[config.mk]
export PLATFORM = asap7
export DESIGN_NAME = cash_accumulator
export DESIGN_NICKNAME = d
export VERILOG_FILES = /design/src/rtl/cash_accumulator.sv
export SDC_FILE = /design/constraint.sdc
export NUM_CORES = 1
export LEC_CHECK = 0
export BUFFER_PORTS_ARGS = -buffer_cell BUFx2_ASAP7_75t_R
export CORE_ASPECT_RATIO = 1.1
export CORE_UTILIZATION = 53
export CORNER = BC
export DETAILED_ROUTE_END_ITERATION = 10
export HOLD_SLACK_MARGIN = 6.0
export PLACE_DENSITY = 0.87
export SETUP_SLACK_MARGIN = 40.0
export SLEW_MARGIN = 40
export SYNTH_ARGS = -nofsm -noshare
export SYNTH_HDL_FRONTEND = slang
export SYNTH_SLANG_ARGS = --single-unit
[constraint.sdc]
# times in ps, capacitances in fF
create_clock -name clk -period 275 [get_ports clk]
set_clock_uncertainty 20 [all_clocks]
set_input_delay 13.75 -clock clk [delete_from_list [all_inputs] [get_ports clk]]
set_output_delay 13.75 -clock clk [all_outputs]
set_load 2 [all_outputs]
[src/rtl/cash_accumulator.sv]
// cash_accumulator: payment-session FSM that totals validated notes against a latched bill.
// Define CASH_ACC_TIMEOUT_EN to add an inactivity timeout that refunds an abandoned session.
module cash_accumulator #(
  parameter int VW          = 10,
  parameter int AW          = 14,
  parameter int TIMEOUT_CYC = 1000
) (
  input  logic          clk,
  input  logic          reset,
  input  logic          bill_load,
  input  logic [AW-1:0] bill_amount,
  input  logic          note_valid,
  input  logic [VW-1:0] note_value,
  input  logic          cancel,
  output logic          note_accept,
  output logic          note_reject,
  output logic [AW-1:0] paid_total,
  output logic [AW-1:0] change_due,
  output logic          pay_done,
  output logic          refund_req,
  output logic          busy
);

  typedef enum logic [1:0] {
    IDLE,
    COLLECT,
    DONE,
    REFUND
  } state_t;

  state_t        state_q;
  logic [AW-1:0] bill_q;
  logic [AW-1:0] paidTotal_q;
  logic [AW-1:0] changeDue_q;
  logic          noteAccept_q;
  logic          noteReject_q;
  logic          payDone_q;
  logic          refundReq_q;

  logic [AW:0]   noteSum;
  logic          noteOk;
  logic          timeoutHit;
  logic          abortReq;

  function automatic logic isLegal(input logic [VW-1:0] v);
    return (v == VW'(10))  || (v == VW'(20))  || (v == VW'(50)) ||
           (v == VW'(100)) || (v == VW'(200)) || (v == VW'(500));
  endfunction

  // One extra bit on the sum exposes overflow of the accumulator width.
  assign noteSum  = {1'b0, paidTotal_q} + (AW+1)'(note_value);
  assign noteOk   = isLegal(note_value) && !noteSum[AW];
  assign abortReq = cancel || timeoutHit;

`ifdef CASH_ACC_TIMEOUT_EN
  localparam int CW = $clog2(TIMEOUT_CYC + 1);
  logic [CW-1:0] idleCnt_q;

  always_ff @(posedge clk or posedge reset) begin
    if (reset) begin
      idleCnt_q <= '0;
    end else if (state_q != COLLECT || note_valid) begin
      idleCnt_q <= '0;
    end else if (idleCnt_q != CW'(TIMEOUT_CYC)) begin
      idleCnt_q <= idleCnt_q + CW'(1);
    end
  end

  assign timeoutHit = (state_q == COLLECT) && (idleCnt_q == CW'(TIMEOUT_CYC));
`else
  assign timeoutHit = 1'b0;
  if (TIMEOUT_CYC < 1) begin : gBadTimeout
  end
`endif

  // Pulse outputs default low each cycle; a completed payment outranks a late cancel.
  always_ff @(posedge clk or posedge reset) begin
    if (reset) begin
      state_q      <= IDLE;
      bill_q       <= '0;
      paidTotal_q  <= '0;
      changeDue_q  <= '0;
      noteAccept_q <= 1'b0;
      noteReject_q <= 1'b0;
      payDone_q    <= 1'b0;
      refundReq_q  <= 1'b0;
    end else begin
      noteAccept_q <= 1'b0;
      noteReject_q <= 1'b0;
      payDone_q    <= 1'b0;
      refundReq_q  <= 1'b0;
      case (state_q)
        IDLE: begin
          noteReject_q <= note_valid;
          if (bill_load && bill_amount != '0) begin
            bill_q      <= bill_amount;
            paidTotal_q <= '0;
            changeDue_q <= '0;
            state_q     <= COLLECT;
          end
        end
        COLLECT: begin
          if (paidTotal_q >= bill_q) begin
            state_q      <= DONE;
            payDone_q    <= 1'b1;
            changeDue_q  <= paidTotal_q - bill_q;
            noteReject_q <= note_valid;
          end else if (abortReq) begin
            state_q      <= REFUND;
            refundReq_q  <= 1'b1;
            noteReject_q <= note_valid;
          end else if (note_valid) begin
            if (noteOk) begin
              noteAccept_q <= 1'b1;
              paidTotal_q  <= noteSum[AW-1:0];
            end else begin
              noteReject_q <= 1'b1;
            end
          end
        end
        DONE: begin
          noteReject_q <= note_valid;
          state_q      <= IDLE;
        end
        REFUND: begin
          noteReject_q <= note_valid;
          state_q      <= IDLE;
        end
        default: state_q <= IDLE;
      endcase
    end
  end

  assign note_accept = noteAccept_q;
  assign note_reject = noteReject_q;
  assign paid_total  = paidTotal_q;
  assign change_due  = changeDue_q;
  assign pay_done    = payDone_q;
  assign refund_req  = refundReq_q;
  assign busy        = (state_q != IDLE);

endmodule
[asap7_excerpts/config.mk]
# From asap7/config.mk (excerpt)
# A value set with ?= is a default, which the design's own settings replace.
export DONT_USE_CELLS          = *x1p*_ASAP7* *xp*_ASAP7*
export DONT_USE_CELLS          += SDF* ICG*
export PLACE_DENSITY ?= 0.60
export MIN_ROUTING_LAYER       ?= M2
export MIN_CLK_ROUTING_LAYER   ?= M4
export MAX_ROUTING_LAYER       ?= M7
[asap7_excerpts/tech.lef]
# From asap7/lef/asap7_tech_1x_201209.lef (excerpt)
LAYER M1
  TYPE ROUTING ;
  DIRECTION VERTICAL ;
  PITCH 0.036 ;
  WIDTH 0.018 ;
END M1
LAYER M2
  TYPE ROUTING ;
  DIRECTION HORIZONTAL ;
  WIDTH 0.018 ;
  PITCH 0.045 0.036 ;
END M2
LAYER M3
  TYPE ROUTING ;
  DIRECTION VERTICAL ;
  PITCH 0.036 ;
  WIDTH 0.018 ;
END M3
LAYER M4
  TYPE ROUTING ;
  DIRECTION HORIZONTAL ;
  PITCH 0.048 ;
  WIDTH 0.024 ;
END M4
LAYER M5
  TYPE ROUTING ;
  DIRECTION VERTICAL ;
  PITCH 0.048 ;
  WIDTH 0.024 ;
END M5
LAYER M6
  TYPE ROUTING ;
  DIRECTION HORIZONTAL ;
  PITCH 0.064 ;
  WIDTH 0.032 ;
END M6
LAYER M7
  TYPE ROUTING ;
  DIRECTION VERTICAL ;
  PITCH 0.064 ;
  WIDTH 0.032 ;
  TYPE ROUTING ;
  DIRECTION VERTICAL ;
END M7
# From asap7/lef/asap7sc7p5t_28_R_1x_220121a.lef (excerpt)
SITE asap7sc7p5t
  CLASS CORE ;
  SIZE 0.054 BY 0.270 ;
END asap7sc7p5t
[asap7_excerpts/setRC.tcl]
# From asap7/setRC.tcl (excerpt)
# kohm/um and fF/um, for estimates until the routed wires are extracted.
set_layer_rc -layer M2 -resistance 4.62311E-02 -capacitance 1.84542E-01
set_layer_rc -layer M3 -resistance 3.63251E-02 -capacitance 1.53955E-01
set_layer_rc -layer M4 -resistance 2.03083E-02 -capacitance 1.89434E-01
set_layer_rc -layer M5 -resistance 1.93005E-02 -capacitance 1.71593E-01
set_layer_rc -layer M6 -resistance 1.18619E-02 -capacitance 1.76146E-01
set_layer_rc -layer M7 -resistance 1.25311E-02 -capacitance 1.47030E-01
set_wire_rc -signal -resistance 3.23151E-02 -capacitance 1.73323E-01
set_wire_rc -clock -resistance 5.13971E-02 -capacitance 1.44549E-01
[asap7_excerpts/cells.lib]
/* Parts of the Liberty data used for synthesis and timing (excerpt, values as in the source). It
   holds, for a selection of cell families, the type with the most total area after synthesis of the
   first run. Some cells of the worst setup path after layout of the first run are included. Some of
   that path's arcs have their delay table, with only the index points near the path's slews and
   loads. Where several tables fit an arc's edges, the slowest sets its delay; tables that set no
   delay on this path are left out. Further tables are examples, with their first few index points
   only. All files have the units and conditions of the first. Everything else is left out. */
/* asap7/lib/NLDM/asap7sc7p5t_AO_RVT_FF_nldm_211120.lib.gz */
library (asap7sc7p5t_AO_RVT_FF_nldm_211120) {
  delay_model : table_lookup;
  capacitive_load_unit (1,ff);
  leakage_power_unit : "1pW";
  time_unit : "1ps";
  voltage_unit : "1V";
  nom_temperature : 0;
  nom_voltage : 0.77;
  operating_conditions (PVT_0P77V_0C) {
    process : 1;
    temperature : 0;
    voltage : 0.77;
  }
  lu_table_template (delay_template_7x7_x1) {
    variable_1 : input_net_transition;
    variable_2 : total_output_net_capacitance;
  }
  cell (AO21x1_ASAP7_75t_R) {
    area : 0.08748;
    leakage_power () {
      value : 82.0151;
    }
    pin (Y) {
      direction : output;
      function : "(A1 * A2) + (B)";
      max_capacitance : 46.08;
    }
    pin (A1) {
      direction : input;
      capacitance : 0.620008;
      rise_capacitance : 0.620008;
      fall_capacitance : 0.611597;
    }
    pin (A2) {
      direction : input;
      capacitance : 0.634173;
      rise_capacitance : 0.634173;
      fall_capacitance : 0.634001;
    }
    pin (B) {
      direction : input;
      capacitance : 0.634463;
      rise_capacitance : 0.626818;
      fall_capacitance : 0.634463;
    }
  }
  cell (AO221x1_ASAP7_75t_R) {
    area : 0.1458;
    pin (Y) {
      direction : output;
      function : "(A1 * A2) + (B1 * B2) + (C)";
      max_capacitance : 46.08;
      timing () {
        related_pin : "B1";
        timing_sense : positive_unate;
        timing_type : combinational;
        when : "(A1 * !A2 * B2 * !C)";
        cell_fall (delay_template_7x7_x1) {
          index_1 ("5, 10");
          index_2 ("1.44, 2.88");
          values ( \
            "21.4987, 25.7485", \
            "22.728, 26.9718" \
          );
        }
      }
    }
    pin (A1) {
      direction : input;
      capacitance : 0.524398;
      rise_capacitance : 0.51688;
      fall_capacitance : 0.524398;
    }
    pin (A2) {
      direction : input;
      capacitance : 0.490212;
      rise_capacitance : 0.487368;
      fall_capacitance : 0.490212;
    }
    pin (B1) {
      direction : input;
      capacitance : 0.570435;
      rise_capacitance : 0.570421;
      fall_capacitance : 0.570435;
    }
    pin (B2) {
      direction : input;
      capacitance : 0.537586;
      rise_capacitance : 0.537586;
      fall_capacitance : 0.532511;
    }
    pin (C) {
      direction : input;
      capacitance : 0.534412;
      rise_capacitance : 0.526688;
      fall_capacitance : 0.534412;
    }
  }
}
/* asap7/lib/NLDM/asap7sc7p5t_INVBUF_RVT_FF_nldm_220122.lib.gz */
library (asap7sc7p5t_INVBUF_RVT_FF_nldm_211120) {
  lu_table_template (delay_template_7x7_x1) {
    variable_1 : input_net_transition;
    variable_2 : total_output_net_capacitance;
  }
  cell (INVx2_ASAP7_75t_R) {
    area : 0.05832;
    pin (Y) {
      direction : output;
      function : "!A";
      max_capacitance : 92.16;
      timing () {
        related_pin : "A";
        timing_sense : negative_unate;
        timing_type : combinational;
        cell_fall (delay_template_7x7_x1) {
          index_1 ("20, 40");
          index_2 ("2.88, 5.76");
          values ( \
            "9.84565, 14.151", \
            "12.6278, 18.3764" \
          );
        }
      }
    }
    pin (A) {
      direction : input;
      capacitance : 1.32045;
      rise_capacitance : 1.31949;
      fall_capacitance : 1.32045;
    }
  }
}
/* asap7/lib/NLDM/asap7sc7p5t_OA_RVT_FF_nldm_211120.lib.gz */
library (asap7sc7p5t_OA_RVT_FF_nldm_211120) {
  lu_table_template (delay_template_7x7_x1) {
    variable_1 : input_net_transition;
    variable_2 : total_output_net_capacitance;
  }
  cell (OA211x2_ASAP7_75t_R) {
    area : 0.11664;
    pin (Y) {
      direction : output;
      function : "(A1 * B * C) + (A2 * B * C)";
      max_capacitance : 92.16;
      timing () {
        related_pin : "B";
        timing_sense : positive_unate;
        timing_type : combinational;
        when : "(A1 * A2 * C)";
        cell_fall (delay_template_7x7_x1) {
          index_1 ("10, 20");
          index_2 ("1.44, 2.88, 5.76");
          values ( \
            "27.1545, 30.0301, 34.6137", \
            "30.2822, 33.1619, 37.7473" \
          );
        }
      }
    }
    pin (A1) {
      direction : input;
      capacitance : 0.541166;
      rise_capacitance : 0.536639;
      fall_capacitance : 0.541166;
    }
    pin (A2) {
      direction : input;
      capacitance : 0.570419;
      rise_capacitance : 0.570067;
      fall_capacitance : 0.570419;
    }
    pin (B) {
      direction : input;
      capacitance : 0.437017;
      rise_capacitance : 0.437017;
      fall_capacitance : 0.430291;
    }
    pin (C) {
      direction : input;
      capacitance : 0.447261;
      rise_capacitance : 0.447261;
      fall_capacitance : 0.439142;
    }
  }
  cell (OA21x2_ASAP7_75t_R) {
    area : 0.10206;
    leakage_power () {
      value : 118.393;
    }
    pin (Y) {
      direction : output;
      function : "(A1 * B) + (A2 * B)";
      max_capacitance : 92.16;
    }
    pin (A1) {
      direction : input;
      capacitance : 0.618357;
      rise_capacitance : 0.61012;
      fall_capacitance : 0.618357;
    }
    pin (A2) {
      direction : input;
      capacitance : 0.64849;
      rise_capacitance : 0.64849;
      fall_capacitance : 0.648421;
    }
    pin (B) {
      direction : input;
      capacitance : 0.636321;
      rise_capacitance : 0.636321;
      fall_capacitance : 0.629252;
    }
  }
}
/* asap7/lib/NLDM/asap7sc7p5t_SIMPLE_RVT_FF_nldm_211120.lib.gz */
library (asap7sc7p5t_SIMPLE_RVT_FF_nldm_250407) {
  lu_table_template (delay_template_7x7) {
    variable_1 : input_net_transition;
    variable_2 : total_output_net_capacitance;
  }
  cell (AND3x1_ASAP7_75t_R) {
    area : 0.08748;
    cell_leakage_power : 64.4823;
    leakage_power () {
      value : 64.4823;
    }
    pin (Y) {
      direction : output;
      function : "(A * B * C)";
      max_capacitance : 46.08;
    }
    pin (A) {
      direction : input;
      capacitance : 0.653322;
      rise_capacitance : 0.652422;
      fall_capacitance : 0.653322;
    }
    pin (B) {
      direction : input;
      capacitance : 0.612447;
      rise_capacitance : 0.612447;
      fall_capacitance : 0.601276;
    }
    pin (C) {
      direction : input;
      capacitance : 0.645417;
      rise_capacitance : 0.645417;
      fall_capacitance : 0.633478;
    }
  }
  cell (MAJx2_ASAP7_75t_R) {
    area : 0.13122;
    pin (Y) {
      direction : output;
      function : "(A * B) + (A * C) + (B * C)";
      max_capacitance : 92.16;
      timing () {
        related_pin : "A";
        timing_sense : positive_unate;
        timing_type : combinational;
        when : "(B * !C)";
        cell_fall (delay_template_7x7) {
          index_1 ("5, 10, 20");
          index_2 ("1.44, 2.88, 5.76");
          values ( \
            "18.768, 21.3224, 25.5238", \
            "20.2179, 22.7598, 26.9633", \
            "23.2714, 25.7979, 30.0057" \
          );
        }
      }
    }
    pin (A) {
      direction : input;
      capacitance : 0.660089;
      rise_capacitance : 0.660089;
      fall_capacitance : 0.659783;
    }
    pin (B) {
      direction : input;
      capacitance : 1.2507;
      rise_capacitance : 1.23965;
      fall_capacitance : 1.2507;
    }
    pin (C) {
      direction : input;
      capacitance : 1.07706;
      rise_capacitance : 1.07451;
      fall_capacitance : 1.07706;
    }
  }
  cell (OR4x1_ASAP7_75t_R) {
    area : 0.10206;
    pin (Y) {
      direction : output;
      function : "(A) + (B) + (C) + (D)";
      max_capacitance : 46.08;
      timing () {
        related_pin : "A";
        timing_sense : positive_unate;
        timing_type : combinational;
        cell_fall (delay_template_7x7) {
          index_1 ("5, 10");
          index_2 ("0.72, 1.44, 2.88, 5.76");
          values ( \
            "21.6998, 24.5747, 29.284, 37.2037", \
            "22.7491, 25.6279, 30.3266, 38.2458" \
          );
        }
      }
    }
    pin (A) {
      direction : input;
      capacitance : 0.65693;
      rise_capacitance : 0.65693;
      fall_capacitance : 0.65538;
    }
    pin (B) {
      direction : input;
      capacitance : 0.613645;
      rise_capacitance : 0.602144;
      fall_capacitance : 0.613645;
    }
    pin (C) {
      direction : input;
      capacitance : 0.612334;
      rise_capacitance : 0.599666;
      fall_capacitance : 0.612334;
    }
    pin (D) {
      direction : input;
      capacitance : 0.630443;
      rise_capacitance : 0.61667;
      fall_capacitance : 0.630443;
    }
  }
  cell (XNOR2x2_ASAP7_75t_R) {
    area : 0.16038;
    cell_leakage_power : 154.365;
    leakage_power () {
      value : 154.365;
    }
    pin (Y) {
      direction : output;
      function : "(A * B) + (!A * !B)";
      max_capacitance : 92.16;
    }
    pin (A) {
      direction : input;
      capacitance : 1.08224;
      rise_capacitance : 1.07583;
      fall_capacitance : 1.08224;
    }
    pin (B) {
      direction : input;
      capacitance : 1.01434;
      rise_capacitance : 1.01434;
      fall_capacitance : 0.918217;
    }
  }
}
/* asap7/lib/NLDM/asap7sc7p5t_SEQ_RVT_FF_nldm_220123.lib */
library (asap7sc7p5t_SEQ_RVT_FF_nldm_220123) {
  lu_table_template (delay_template_7x7) {
    variable_1 : input_net_transition;
    variable_2 : total_output_net_capacitance;
  }
  power_lut_template (passive_power_template_7x1) {
    variable_1 : input_transition_time;
  }
  cell (DFFASRHQNx1_ASAP7_75t_R) {
    area : 0.37908;
    leakage_power () {
      value : 190.671;
    }
    pin (QN) {
      direction : output;
      function : "IQN";
      max_capacitance : 46.08;
      timing () {
        related_pin : "CLK";
        timing_sense : non_unate;
        timing_type : rising_edge;
        cell_rise (delay_template_7x7) {
          index_1 ("20, 40");
          index_2 ("2.88, 5.76");
          values ( \
            "50.5411, 60.2201", \
            "54.4694, 64.1477" \
          );
        }
      }
    }
    pin (CLK) {
      direction : input;
      capacitance : 0.503152;
      rise_capacitance : 0.503152;
      fall_capacitance : 0.502958;
      internal_power () {
        when : "(!D * !RESETN * !SETN * !QN)";
        rise_power (passive_power_template_7x1) {
          index_1 ("5, 10");
          values ( \
            "0.3345, 0.32966" \
          );
        }
      }
    }
    pin (D) {
      direction : input;
      capacitance : 0.623429;
      rise_capacitance : 0.623429;
      fall_capacitance : 0.620511;
    }
    pin (RESETN) {
      direction : input;
      capacitance : 0.802909;
      rise_capacitance : 0.802909;
      fall_capacitance : 0.800303;
    }
    pin (SETN) {
      direction : input;
      capacitance : 1.16446;
      rise_capacitance : 1.16211;
      fall_capacitance : 1.16446;
    }
    ff (IQN,IQNN) {
      clear : "!SETN";
      clocked_on : "CLK";
      next_state : "!D";
      preset : "!RESETN";
    }
  }
}
# Word-level counts from Yosys, hierarchy flattened
# Index checks and enable logic that the tools add are counted.
# op_classes
n_addsub	2
n_lt_le_gt_ge	1
eq_ne	16
muxes	27
n_reduce_logical	18
# op_table
op	n
$mux W14	6
$pmux W14 S2	2
$add A14 B10 Y15	1
$ge A14 B14 Y1	1
$mux W1	14
$reduce_bool A14 Y1	1
$sub A14 B14 Y14	1
$ne A2 B2 Y1 const B	6
$eq A10 B4 Y1 const B	1
$eq A10 B5 Y1 const B	1
$eq A10 B6 Y1 const B	1
$eq A10 B7 Y1 const B	1
$eq A10 B8 Y1 const B	1
$eq A10 B9 Y1 const B	1
$mux W2	3
$pmux W2 S3	1
$reduce_and A6 Y1	1
$logic_or A1 B1 Y1	5
$eq A2 B2 Y1 const B	2
$reduce_and A2 Y1	2
$reduce_bool A2 Y1	2
$ne A3 B3 Y1 const B	1
$reduce_and A3 Y1	1
$reduce_or A3 Y1	1
other kinds (6)	7
# totals
ff_bits	48
in_bits	29
out_inout_bits	33
word_cells	72

# Logic depth before layout (Yosys ltp)
# Gate-level depths: netlist of the first run.
# depth
ltp_word	12
mapped_depth	13
depth_no_buf	12

# Worst setup path after synthesis of the first run
# OpenSTA, ideal clock, no wires.
# synth_timing
path_kind	flip-flop to flip-flop
startpoint	register paidTotal_q[0] (netlist: paid_total[0])
endpoint	register paidTotal_q[9] (netlist: paid_total[9])
setup_ps	14.8
arrival_time_ps	279.3
t_required_ps	240.2
path_slack_ps	-39.1
stages_incl_launch_ff	13
n_path_buf	0
synth_period_minus_slack_ps	314.1
cell_sequence	DFFASRHQNx1 > INVx1 > NAND2x1 > FAx1 > FAx1 > INVx1 > MAJx2 > AO221x1 > OA211x2 > OR4x1 > NOR2x1 > AO22x1 > AO21x1
# synth_via
elab_chain_len	6
elab_cells_between_ends	12
cone_classes	add/sub (1); order compare (1); eq/ne (2); mux (5); reduce/logical (3)
# synth_lines
item	line	text
start, declared	33	logic [AW-1:0] paidTotal_q;
start signal, assigned	115	paidTotal_q <= noteSum[AW-1:0];
$add A14 B10 Y15	51	assign noteSum = {1'b0, paidTotal_q} + (AW+1)'(note_value);
$mux W14	113	if (noteOk) begin
$mux W14	112	end else if (note_valid) begin
$mux W14	108	end else if (abortReq) begin
$mux W14	103	if (paidTotal_q >= bill_q) begin
$pmux W14 S2	92	case (state_q)
# Several ways; a longest one is shown, not always the timed one. The select of a mux whose other input is x is not followed.
# A chain may end at the register's enable or synchronous reset.

# Worst setup path in the final report of the first run
# Ends and elaborated chain as after synthesis.

# Use of the excerpt's cells after synthesis of the first run
# synth_cells_by_type
cell_type	n	area_um2
DFFASRHQNx1	48	18.196
XNOR2x2	26	4.170
AO21x1	33	2.887
OA21x2	26	2.654
AND3x1	29	2.537
MAJx2	18	2.362
OA211x2	19	2.216
OR4x1	7	0.714
AO221x1	4	0.583
INVx2	6	0.350
types not in the excerpt (35)	201	18.750
total	417	55.419

# Cell delays on the worst setup path of the routed design of the first run
# With extracted wires. A load is pins plus wire; the timer also models wire resistance, so a delay can differ from the table's value at that load.
# layout_path_start
path_kind	flip-flop to flip-flop
launch_clock_arrival_ps	43.4
# layout_arcs
cell_type	pins	edge_in_out	input_wire_delay_ps	input_slew_ps	output_load_fF	cell_delay_ps
DFFASRHQNx1	CLK -> QN	rise -> rise	0.0	35.1	3.66	55.9
INVx2	A -> Y	rise -> fall	0.3	32.8	3.09	11.9
NAND2x2	B -> Y	fall -> rise	0.2	15.2	2.12	10.2
FAx1	A -> CON	rise -> fall	0.1	12.3	3.32	23.4
FAx1	A -> CON	fall -> rise	0.3	43.8	1.45	26.7
INVx1	A -> Y	rise -> fall	0.1	36.0	0.75	9.1
MAJx2	A -> Y	fall -> fall	0.1	11.2	1.46	20.6
AO221x1	B1 -> Y	fall -> fall	0.1	8.8	1.74	23.2
OA211x2	B -> Y	fall -> fall	0.2	14.1	0.78	27.1
OR4x1	A -> Y	fall -> fall	0.1	9.4	2.10	27.5
NOR2x1	B -> Y	fall -> rise	0.2	17.5	0.84	9.1
AO22x1	A1 -> Y	rise -> rise	0.1	11.5	1.05	18.1
AO21x1	B -> Y	rise -> rise	0.1	11.0	0.67	11.9
# layout_capture
arrival_time_ps	320.2
t_required_ps	286.4
path_slack_ps	-33.8

==> results of run 1 <==
==> tightest hold or removal path, stage by stage <==
cell	delay, ps
BUFx2	15
INVx1	14
XNOR2x2	21
OAI22x1	6
AO21x1	16
==> flip-flops by register name, indices dropped and copies added, names as in the netlist <==
register	count
bill_q	14
change_due	14
paid_total	14
state_q	2
note_accept	1
note_reject	1
pay_done	1
refund_req	1
==> repair_timing <==
item                                    4_1_cts  5_1_grt
hold buffers                                 73        2
pin swaps                                    24       21
hold endpoints to repair                     67        2
gates resized for setup                       7       10
cloned                                        2        0
setup buffers                                11        8
endpoints found under the setup margin       33       33
==> report_power, final <==
part           internal [mW]  leakage (nW)  total, mW  switching [mW]
sequential             0.366          5.32      0.444          0.0781
combinational          0.760          44.3       1.41           0.646
clock                 0.0783         0.756      0.173          0.0945
total                   1.20          50.4       2.02           0.819
==> final cells by class <==
class | count | area share
timing repair buffer | 230 | 0.2405
inverter | 61 | 0.03716
tap | 78 | 0.02913
sequential | 48 | 0.2331
tie | 48 | 0.02689
clock buffer | 7 | 0.01064
multi-input combinational | 288 | 0.4213
clock inverter | 1 | 0.001307
==> cells by family after synthesis <==
logic type,Yosys count
fa+ha+maj,21
compound gates,117
flops,48
xor+xnor,29
other cells,1
simple gates,119
buf+inv,82
==> Yosys cell counts, types with 7 or more instances <==
master	count
MAJx2	18
OAI22x1	9
BUFx2	11
AND2x2	20
INVx1	53
XNOR2x2	26
NOR2x1	16
OR4x1	7
OA211x2	19
AND3x1	29
DFFASRHQNx1	48
AO21x1	33
OA21x2	26
NAND2x1	22
OR3x1	9
==> per-layer routing <==
metal | vias up | global-route usage
M1 | 1908 | -
M2 | 2817 | 0.2351
M3 | 485 | 0.2790
M4 | 81 | 0.02541
M5 | 6 | 0.03451
M6 | 4 | 0
M7 | - | 0
==> worst max-delay path by stage <==
stage	from	endpoint	slack (ps)
floorplan	paid_total[0]	paid_total[9]	-32
global placement	paid_total[0]	paid_total[9]	-23
detailed placement	paid_total[0]	paid_total[9]	-27
CTS	paid_total[0]	paid_total[9]	-28
global route	paid_total[0]	change_due[6]	-38
finish	paid_total[0]	paid_total[9]	-34
==> flow_metrics.env, run 1 <==
export IMPL_power_density_nw_per_um2=25900
export IMPL_leakagePower_nw=50.37
export IMPL_path_buf_inv=2
export IMPL_die_h_um=12.72
export IMPL_path_delay_family="compound AO/OA/AOI/OAI gates"
export IMPL_r2r_end="paid_total[9]"
export IMPL_peakVddDrop_mv=9.456
export IMPL_yosys_area_share_adder=0.05367
export IMPL_syn_inst=417
export IMPL_min_path_type="input pin to register"
export IMPL_holdPathStages=5
export IMPL_finalSetupTns_ps=-724.8
export IMPL_rows=39
export IMPL_synthSimpleGateAreaFrac=0.2005
export IMPL_grt_max_degree=49
export IMPL_grt_usage=0.1190
export IMPL_grt_pass1_wl_um=2303
export IMPL_post_place_ws_ps=-26.77
export IMPL_hold_viol=0
export IMPL_timing_fmax_ghz=3.239
export IMPL_coreArea_um2=102.4
export IMPL_async_reset_ff_frac=1.000
export IMPL_seqCellArea_um2=18.20
export IMPL_start_kind="register"
export IMPL_worstHoldStart="note_value[5]"
export IMPL_cts_made_buffers=5
export IMPL_worst_slew_pin_slew_ps=117.6
export IMPL_cts_root_buffer="BUFx2"
export IMPL_synth_seq_cells=48
export IMPL_syn_area_um2=55.42
export IMPL_maxSlewViolCount=0
export IMPL_synth_xor_xnor_area_share=0.08393
export IMPL_relSlewSlack=0.6324
export IMPL_fin_crit_sh=1.123
export IMPL_cp_data_arrival_time_ps=320
export IMPL_yosysTopAreaCell="DFFASRHQNx1"
export IMPL_setup_viol=30
export IMPL_final_area_um2=78.08
export IMPL_fillCellCount=409
export IMPL_required_ps=286
export IMPL_grt_ovfl_total=0
export IMPL_status="complete, but fails checks"
export IMPL_avgSynthCellArea_um2=0.1329
export IMPL_clock_path_buffers=2
export IMPL_synth_warning_count=1
export IMPL_maxCapViolCount=0
export IMPL_reg2reg_setup_slack_ps=-34
export IMPL_drive_gt1_frac=0.5578
export IMPL_p_total_mw=2.023
export IMPL_m3WireLength_um=864
export IMPL_placedCellCount=657
export IMPL_fin_ws_ps=-33.76
export IMPL_nNetsFinal=714
export IMPL_drcViolationCount=0
export IMPL_wl_per_cell_um=2.021
export IMPL_synthDominantCellAreaShare=0.3283
export IMPL_reg2reg_from="paid_total[0]"
export IMPL_path_cells="INVx2 -> NAND2x2 -> FAx1 -> FAx1 -> INVx1 -> MAJx2 -> AO221x1 -> OA211x2 -> OR4x1 -> NOR2x1 -> AO22x1 -> AO21x1"
export IMPL_min_to="paid_total[5]"
export IMPL_routed_via_count=5301
export IMPL_clk_latency_ps=44
export IMPL_drt_iter0_markers=143
export IMPL_die_area_um2=149.5
export IMPL_initial_utilization=0.5415
export IMPL_cts_tree="done"
export IMPL_ys_seq_area_frac=0.3283
export IMPL_violations="negative setup slack"
export IMPL_cp_slowest_stage_delay_ps=56
export IMPL_ys_top_cells_by_area="DFFASRHQNx1, XNOR2x2, AO21x1"
export IMPL_htreeDepth=2
export IMPL_utilization=0.7628
export IMPL_criticalPathCategory="register to register"
export IMPL_hpwl_um=1016
export IMPL_final_cells=761
export IMPL_port_buffers=61
export IMPL_syn_to_final_growth_pct=40.88
export IMPL_wirelength_um=1538
export IMPL_clock_sinks=48
export IMPL_diodes=0
export IMPL_drt_m2_wl_um=443
export IMPL_wl_m4_um=166
export IMPL_synth_cell_types=45
export IMPL_top_layer="M7"
export IMPL_period_minus_slack_ps=308.8
export IMPL_worstPathMaxFanout=3
export IMPL_fin_hold_ws_ps=6.051
export IMPL_final_cell_mix="BUFx2, BUFx3, INVx1, DFFASRHQNx1, TIEHIx1"
export IMPL_synth_flop_cell="DFFASRHQNx1"
export IMPL_final_common_cell="BUFx2"
export IMPL_end_kind="register"
export IMPL_firstDrtPassIters=4
export IMPL_dpl_instance_area_um2=68.96
export IMPL_rsz0062_at_grt="yes"
export IMPL_synth_compound_area_share=0.2431
export IMPL_cp_num_cells=12
export IMPL_crit_path_frequent_cell="FAx1"
export IMPL_place_congestion=0.5736
export IMPL_routed_via_density=6.966
export IMPL_slowest_stage="DFFASRHQNx1"
export IMPL_multi_input_area_um2=32.89
export IMPL_synth_comb_area_leader="compound AO/OA/AOI/OAI gates"
export IMPL_clk_pin_slew_worst_paths_ps=35
export IMPL_antenna_left=0
export IMPL_top_level_ports=62
export IMPL_rr_worst_depth=12
export IMPL_grt_pass1_vias=4873
export IMPL_die_width_um=11.75
(Power assumes the default switching activity.)
==> run 2, diff against run 1 <==
Settings changed: ABC_AREA set to 1, CORE_UTILIZATION 53 to 55, CTS_BUF_LIST set to BUFx8_ASAP7_75t_R, PLACE_DENSITY 0.87 to 0.89.
==> run 2 against run 1 <==
Effect of this change:
- the run now ends clean
- die area up 10%
- critical endpoint is now change_due[5]
- sequential share of layout area is 2.1 points lower
- maximum frequency is 15% higher
- core utilization shrank 0.76 points
- setup slack gained 41 ps
- via count grew 7.0%
==> flow_metrics.env, run 2 <==
export IMPL_wl_per_cell_um=1.972
export IMPL_worst_slew_pin_slew_ps=148.4
export IMPL_drt_iter0_markers=89
export IMPL_firstDrtPassIters=4
export IMPL_peakVddDrop_mv=15.39
export IMPL_crit_path_frequent_cell="NAND2x2"
export IMPL_ys_seq_area_frac=0.2814
export IMPL_timing_fmax_ghz=3.736
export IMPL_port_buffers=61
export IMPL_die_h_um=13.37
export IMPL_cts_made_buffers=5
export IMPL_placedCellCount=738
export IMPL_routed_via_density=6.605
export IMPL_required_ps=288
export IMPL_cp_data_arrival_time_ps=281
export IMPL_rr_worst_depth=13
export IMPL_r2r_end="change_due[5]"
export IMPL_final_common_cell="BUFx2"
export IMPL_hpwl_um=1135
export IMPL_cp_slowest_stage_delay_ps=44
export IMPL_fillCellCount=486
export IMPL_maxSlewViolCount=0
export IMPL_min_path_type="input pin to register"
export IMPL_synth_flop_cell="DFFASRHQNx1"
export IMPL_rsz0062_at_grt="yes"
export IMPL_rows=41
export IMPL_setup_viol=0
export IMPL_top_level_ports=62
export IMPL_maxCapViolCount=0
export IMPL_worstHoldStart="bill_load"
export IMPL_die_area_um2=165.0
export IMPL_syn_to_final_growth_pct=32.65
export IMPL_async_reset_ff_frac=1.000
export IMPL_relSlewSlack=0.5363
export IMPL_grt_ovfl_total=0
export IMPL_slowest_stage="DFFASRHQNx1"
export IMPL_clock_path_buffers=2
export IMPL_coreArea_um2=113.6
export IMPL_hold_viol=0
export IMPL_place_congestion=0.6063
export IMPL_fin_crit_sh=0.9732
export IMPL_routed_via_count=5674
export IMPL_grt_pass1_vias=5356
export IMPL_holdPathStages=4
export IMPL_ys_top_cells_by_area="DFFASRHQNx1, OAI21x1, NAND2x1"
export IMPL_reg2reg_from="bill_q[0]"
export IMPL_syn_inst=539
export IMPL_yosysTopAreaCell="DFFASRHQNx1"
export IMPL_nNetsFinal=809
export IMPL_fin_hold_ws_ps=7.585
export IMPL_status="complete, no violations"
export IMPL_criticalPathCategory="register to register"
export IMPL_leakagePower_nw=50.61
export IMPL_htreeDepth=2
export IMPL_grt_max_degree=27
export IMPL_antenna_left=0
export IMPL_final_area_um2=85.77
export IMPL_start_kind="register"
export IMPL_finalSetupTns_ps=0
export IMPL_cts_tree="done"
export IMPL_avgSynthCellArea_um2=0.1200
export IMPL_reg2reg_setup_slack_ps=7
export IMPL_drcViolationCount=0
export IMPL_clock_sinks=48
export IMPL_end_kind="register"
export IMPL_wirelength_um=1694
export IMPL_worstPathMaxFanout=8
export IMPL_power_density_nw_per_um2=29390
export IMPL_dpl_instance_area_um2=74.59
export IMPL_final_cells=859
export IMPL_cts_root_buffer="BUFx8"
export IMPL_grt_pass1_wl_um=2573
export IMPL_path_delay_family="simple AND/OR/NAND/NOR gates"
export IMPL_initial_utilization=0.5693
export IMPL_die_width_um=12.34
export IMPL_synth_cell_types=28
export IMPL_clk_pin_slew_worst_paths_ps=13
export IMPL_synthDominantCellAreaShare=0.2814
export IMPL_synth_most_common_cell="NAND2x1"
export IMPL_min_to="state_q[0]"
export IMPL_period_minus_slack_ps=267.6
export IMPL_syn_area_um2=64.66
export IMPL_synth_seq_cells=48
export IMPL_diodes=0
export IMPL_synthTopCellsByCount="NAND2x1, INVx1, OAI21x1"
export IMPL_clk_latency_ps=38
export IMPL_drive_gt1_frac=0.3797
export IMPL_grt_usage=0.1213
export IMPL_path_buf_inv=3
export IMPL_path_cells="INVx1 -> NAND2x1 -> FAx1 -> INVx1 -> NAND3x1 -> NOR2x1 -> OAI21x1 -> NAND2x2 -> NAND2x2 -> NAND2x2 -> BUFx6f -> NAND2x1 -> OAI21x1"
export IMPL_final_cell_mix="BUFx2, NAND2x1, INVx1, OAI21x1, NOR2x1"
export IMPL_synth_warning_count=1
run 2: cell type report:
cell class,count,area (um^2),share of cell area
Tie cell,48,2.100,0.02448
Sequential cell,48,18.20,0.2121
Multi-Input combinational cell,391,41.95,0.4890
Tap cell,82,2.391,0.02788
Timing Repair Buffer,198,16.01,0.1866
Clock buffer,7,1.225,0.01428
Inverter,85,3.907,0.04556
run 2: worst max path at each step:
stage | from | to | cells past startpoint
after detailed placement | paid_total[0] | paid_total[13] | 11
after global placement | paid_total[0] | paid_total[13] | 11
after CTS | paid_total[0] | paid_total[9] | 13
final | bill_q[0] | change_due[5] | 13
after global routing | bill_q[0] | change_due[5] | 13
after floorplan | bill_q[0] | change_due[0] | 12
run 2: kinds of logic after synthesis:
group                      after synthesis  synth area share
and+or+nand+nor                        207            0.2983
AOI/OAI and AO/OA                      152            0.2593
buffers and inverters                  100           0.08140
DFF                                     48            0.2814
xor gates and xnor gates                28           0.06945
adders and majority gates                3          0.009470
other                                    1         0.0006764
run 2: stage by stage:
| step | setup slack [ps] | utilization | total power [mW] |
|---|---|---|---|
| final | 7.365 | 0.7552 | 2.520 |
| after global routing | 0.2547 | 0.7552 | 2.586 |
| after CTS | 17.36 | 0.7384 | 2.391 |
| after detailed placement | 0.07397 | 0.6567 | 1.997 |
| after global placement | 8.209 | 0.6567 | 1.968 |
| after floorplan | 7.676 | - | 1.766 |
run 2: worst reg2reg max path: cells and delay by family, from the launching register on:
kind            cells  stage delay (ps)
simple gates        7              100
buf+inv             3               53
flops               1               44
fa+ha+maj           1               24
compound gates      2               23
run 2: layer usage:
| layer | routed length, um | vias to the layer above | track usage |
|---|---|---|---|
| M4 | 195 | 84 | 0.02198 |
| M6 | 0 | 2 | 0 |
| M2 | 465 | 3003 | 0.2396 |
| M3 | 954 | 465 | 0.2781 |
| M7 | 0 | - | 0 |
| M1 | - | 2118 | - |
| M5 | 78 | 2 | 0.04649 |
run 2: where the power goes:
group          internal, mW  switching (mW)  total (mW)  leakage [nW]
Clock                 0.115          0.0856       0.201          1.07
Sequential            0.353           0.101       0.454          5.24
Combinational         0.818            1.05        1.87          44.3
run 2: repair_timing:
item                                    in CTS  in global routing
pin swaps                                   22                 26
hold buffers                                66                  0
gates resized for setup                     12                 10
gates cloned                                 3                  1
setup buffers                               28                 16
hold endpoints to repair                    49                  0
endpoints found under the setup margin      31                 33
==> run 3, diff against run 2 <==
Settings changed: GPL_TIMING_DRIVEN set to 0.
==> run 3 against run 2 <==
Effect of this change:
- core utilization is 0.87 points lower
- hold slack worse by 0.72 ps
- die area stayed put
- non-clock buffer count is 9 lower
- sequential power is 2% lower
- clock-buffer cell count is 1 lower
- global-route usage is 0.24 points lower
- maximum frequency is 1.3% lower
- largest cell class unchanged
==> flow_metrics.env, run 3 (synthesized netlist as in run 2, its figures left out) <==
export IMPL_syn_to_final_growth_pct=31.12
export IMPL_drt_m2_wl_um=461
export IMPL_grt_pass1_vias=5314
export IMPL_worst_slew_pin_slew_ps=152.9
export IMPL_post_place_ws_ps=-13.15
export IMPL_grt_ovfl_total=0
export IMPL_final_area_um2=84.78
export IMPL_clk_latency_ps=39
export IMPL_cp_slowest_stage_delay_ps=52
export IMPL_cts_tree="done"
export IMPL_peakVddDrop_mv=14.63
export IMPL_clock_sinks=48
export IMPL_end_kind="register"
export IMPL_wirelength_um=1633
export IMPL_cts_root_buffer="BUFx8"
export IMPL_criticalPathCategory="register to register"
export IMPL_status="complete, no violations"
export IMPL_slowest_stage="DFFASRHQNx1"
export IMPL_hold_viol=0
export IMPL_seq_power_share=0.183
export IMPL_dpl_instance_area_um2=73.59
export IMPL_fin_ws_ps=3.728
export IMPL_rsz0062_at_grt="yes"
export IMPL_coreArea_um2=113.6
export IMPL_place_congestion=0.5993
export IMPL_die_area_um2=165.0
export IMPL_timing_fmax_ghz=3.686
export IMPL_required_ps=279
export IMPL_p_int_mw=1.231
export IMPL_grt_max_degree=49
export IMPL_relSlewSlack=0.5222
export IMPL_p_clk_frac=0.077
export IMPL_min_path_type="input pin to register"
export IMPL_port_buffers=59
export IMPL_clock_path_buffers=2
export IMPL_worstPathMaxFanout=5
export IMPL_fin_crit_sh=0.9864
export IMPL_final_cell_mix="BUFx2, NAND2x1, INVx1, OAI21x1, NOR2x1"
export IMPL_maxSlewViolCount=0
export IMPL_firstDrtPassIters=4
export IMPL_power_density_nw_per_um2=28750
export IMPL_hpwl_um=1096
export IMPL_antenna_left=0
export IMPL_cts_made_buffers=5
export IMPL_routed_via_density=6.513
export IMPL_routed_via_count=5536
export IMPL_p_total_mw=2.437
export IMPL_initial_utilization=0.5693
export IMPL_comb_power_share=0.740
export IMPL_die_width_um=12.34
export IMPL_p_switching_mw=1.206
export IMPL_drt_iter0_markers=93
export IMPL_nNetsFinal=799
export IMPL_start_kind="register"
export IMPL_grt_usage=0.1189
export IMPL_final_common_cell="BUFx2"
export IMPL_finalSetupTns_ps=0
export IMPL_wl_m4_um=177
export IMPL_htreeDepth=2
export IMPL_drive_gt1_frac=0.3737
export IMPL_maxCapViolCount=0
export IMPL_rows=41
export IMPL_crit_path_frequent_cell="NAND2x2"
export IMPL_m3WireLength_um=913
export IMPL_top_level_ports=62
export IMPL_leakagePower_nw=49.93
export IMPL_wl_per_cell_um=1.921
export IMPL_cp_data_arrival_time_ps=276
export IMPL_power_share_switching=0.4948
export IMPL_grt_pass1_wl_um=2510
export IMPL_drcViolationCount=0
export IMPL_setup_viol=0
export IMPL_path_cells="NAND2x1 -> FAx1 -> INVx1 -> NAND3x1 -> NOR2x1 -> OAI21x1 -> NAND2x2 -> NAND2x2 -> NAND2x2 -> INVx3 -> BUFx6f -> OAI21x1"
export IMPL_period_minus_slack_ps=271.3
export IMPL_top_layer="M7"
export IMPL_clk_pin_slew_worst_paths_ps=13
export IMPL_diodes=0
export IMPL_die_h_um=13.37
run 3: changes by cell type in the layout (fill, tap and decap cells not counted), sizes merged:
| cell | previous run | this run |
|---|---|---|
| BUF | 205 | 195 |
| INV | 85 | 87 |
| NAND2 | 93 | 92 |
run 3: what timing repair did:
action	4_1_cts	5_1_grt
resized for setup	15	9
hold buffers	63	0
endpoints found under the hold margin	75	0
pin swaps	28	23
endpoints found under the setup margin	40	43
setup buffers	28	21
cloned	3	0
run 3: final cells by class:
cell class,count,area [um^2]
clock inverters,2,0.08748
plain buffers,15,1.589
inverters,85,3.980
multi-input cells,390,41.63
repair buffers,174,13.76
tie cells,48,2.100
well taps,82,2.391
fillers,516,28.80
flip-flops and latches,48,18.20
clock buffers,6,1.050
run 3: layer usage:
metal	vias to the layer above	GRT usage
M1	2098	-
M2	2945	0.2284
M3	417	0.2761
M4	72	0.02198
M5	2	0.04674
M6	2	0
M7	-	0.001388
run 3: critical path, delay by kind of cell, from the launching register on:
kind,cells,cell delay (ps)
compound gates,2,20
fa+ha+maj,1,21
buf+inv,3,44
flops,1,52
simple gates,6,97
run 3: through the flow:
step           cells  utilization  hold slack (ps)
6_report         850       0.7465            6.867
5_1_grt          850       0.7465            7.081
4_1_cts          829       0.7268            6.094
3_5_place_dp     727       0.6479            9.253
3_3_place_gp     727       0.6478            9.201
2_1_floorplan    586            -           -6.916
run 3: path summary, 6_finish.rpt:
kind,startpoint,end,slack (ps),cells after the start
max,paid_total[0],change_due[9],4,12
min,cancel,refund_req,7,5
max reg2reg,paid_total[0],change_due[9],4,12
min reg2reg,change_due[4],change_due[4],18,1
max in group asynchronous,reset,bill_q[8],190,4
min in group asynchronous,reset,change_due[3],14,4
run 3: power by group through the flow:
stage / Clock, mW / Sequential (mW) / Combinational, mW
floorplan: 0 / 0.451 / 1.32
global placement: 0 / 0.461 / 1.47
detailed placement: 0 / 0.464 / 1.49
CTS: 0.186 / 0.449 / 1.66
global route: 0.195 / 0.450 / 1.86
finish: 0.188 / 0.445 / 1.80
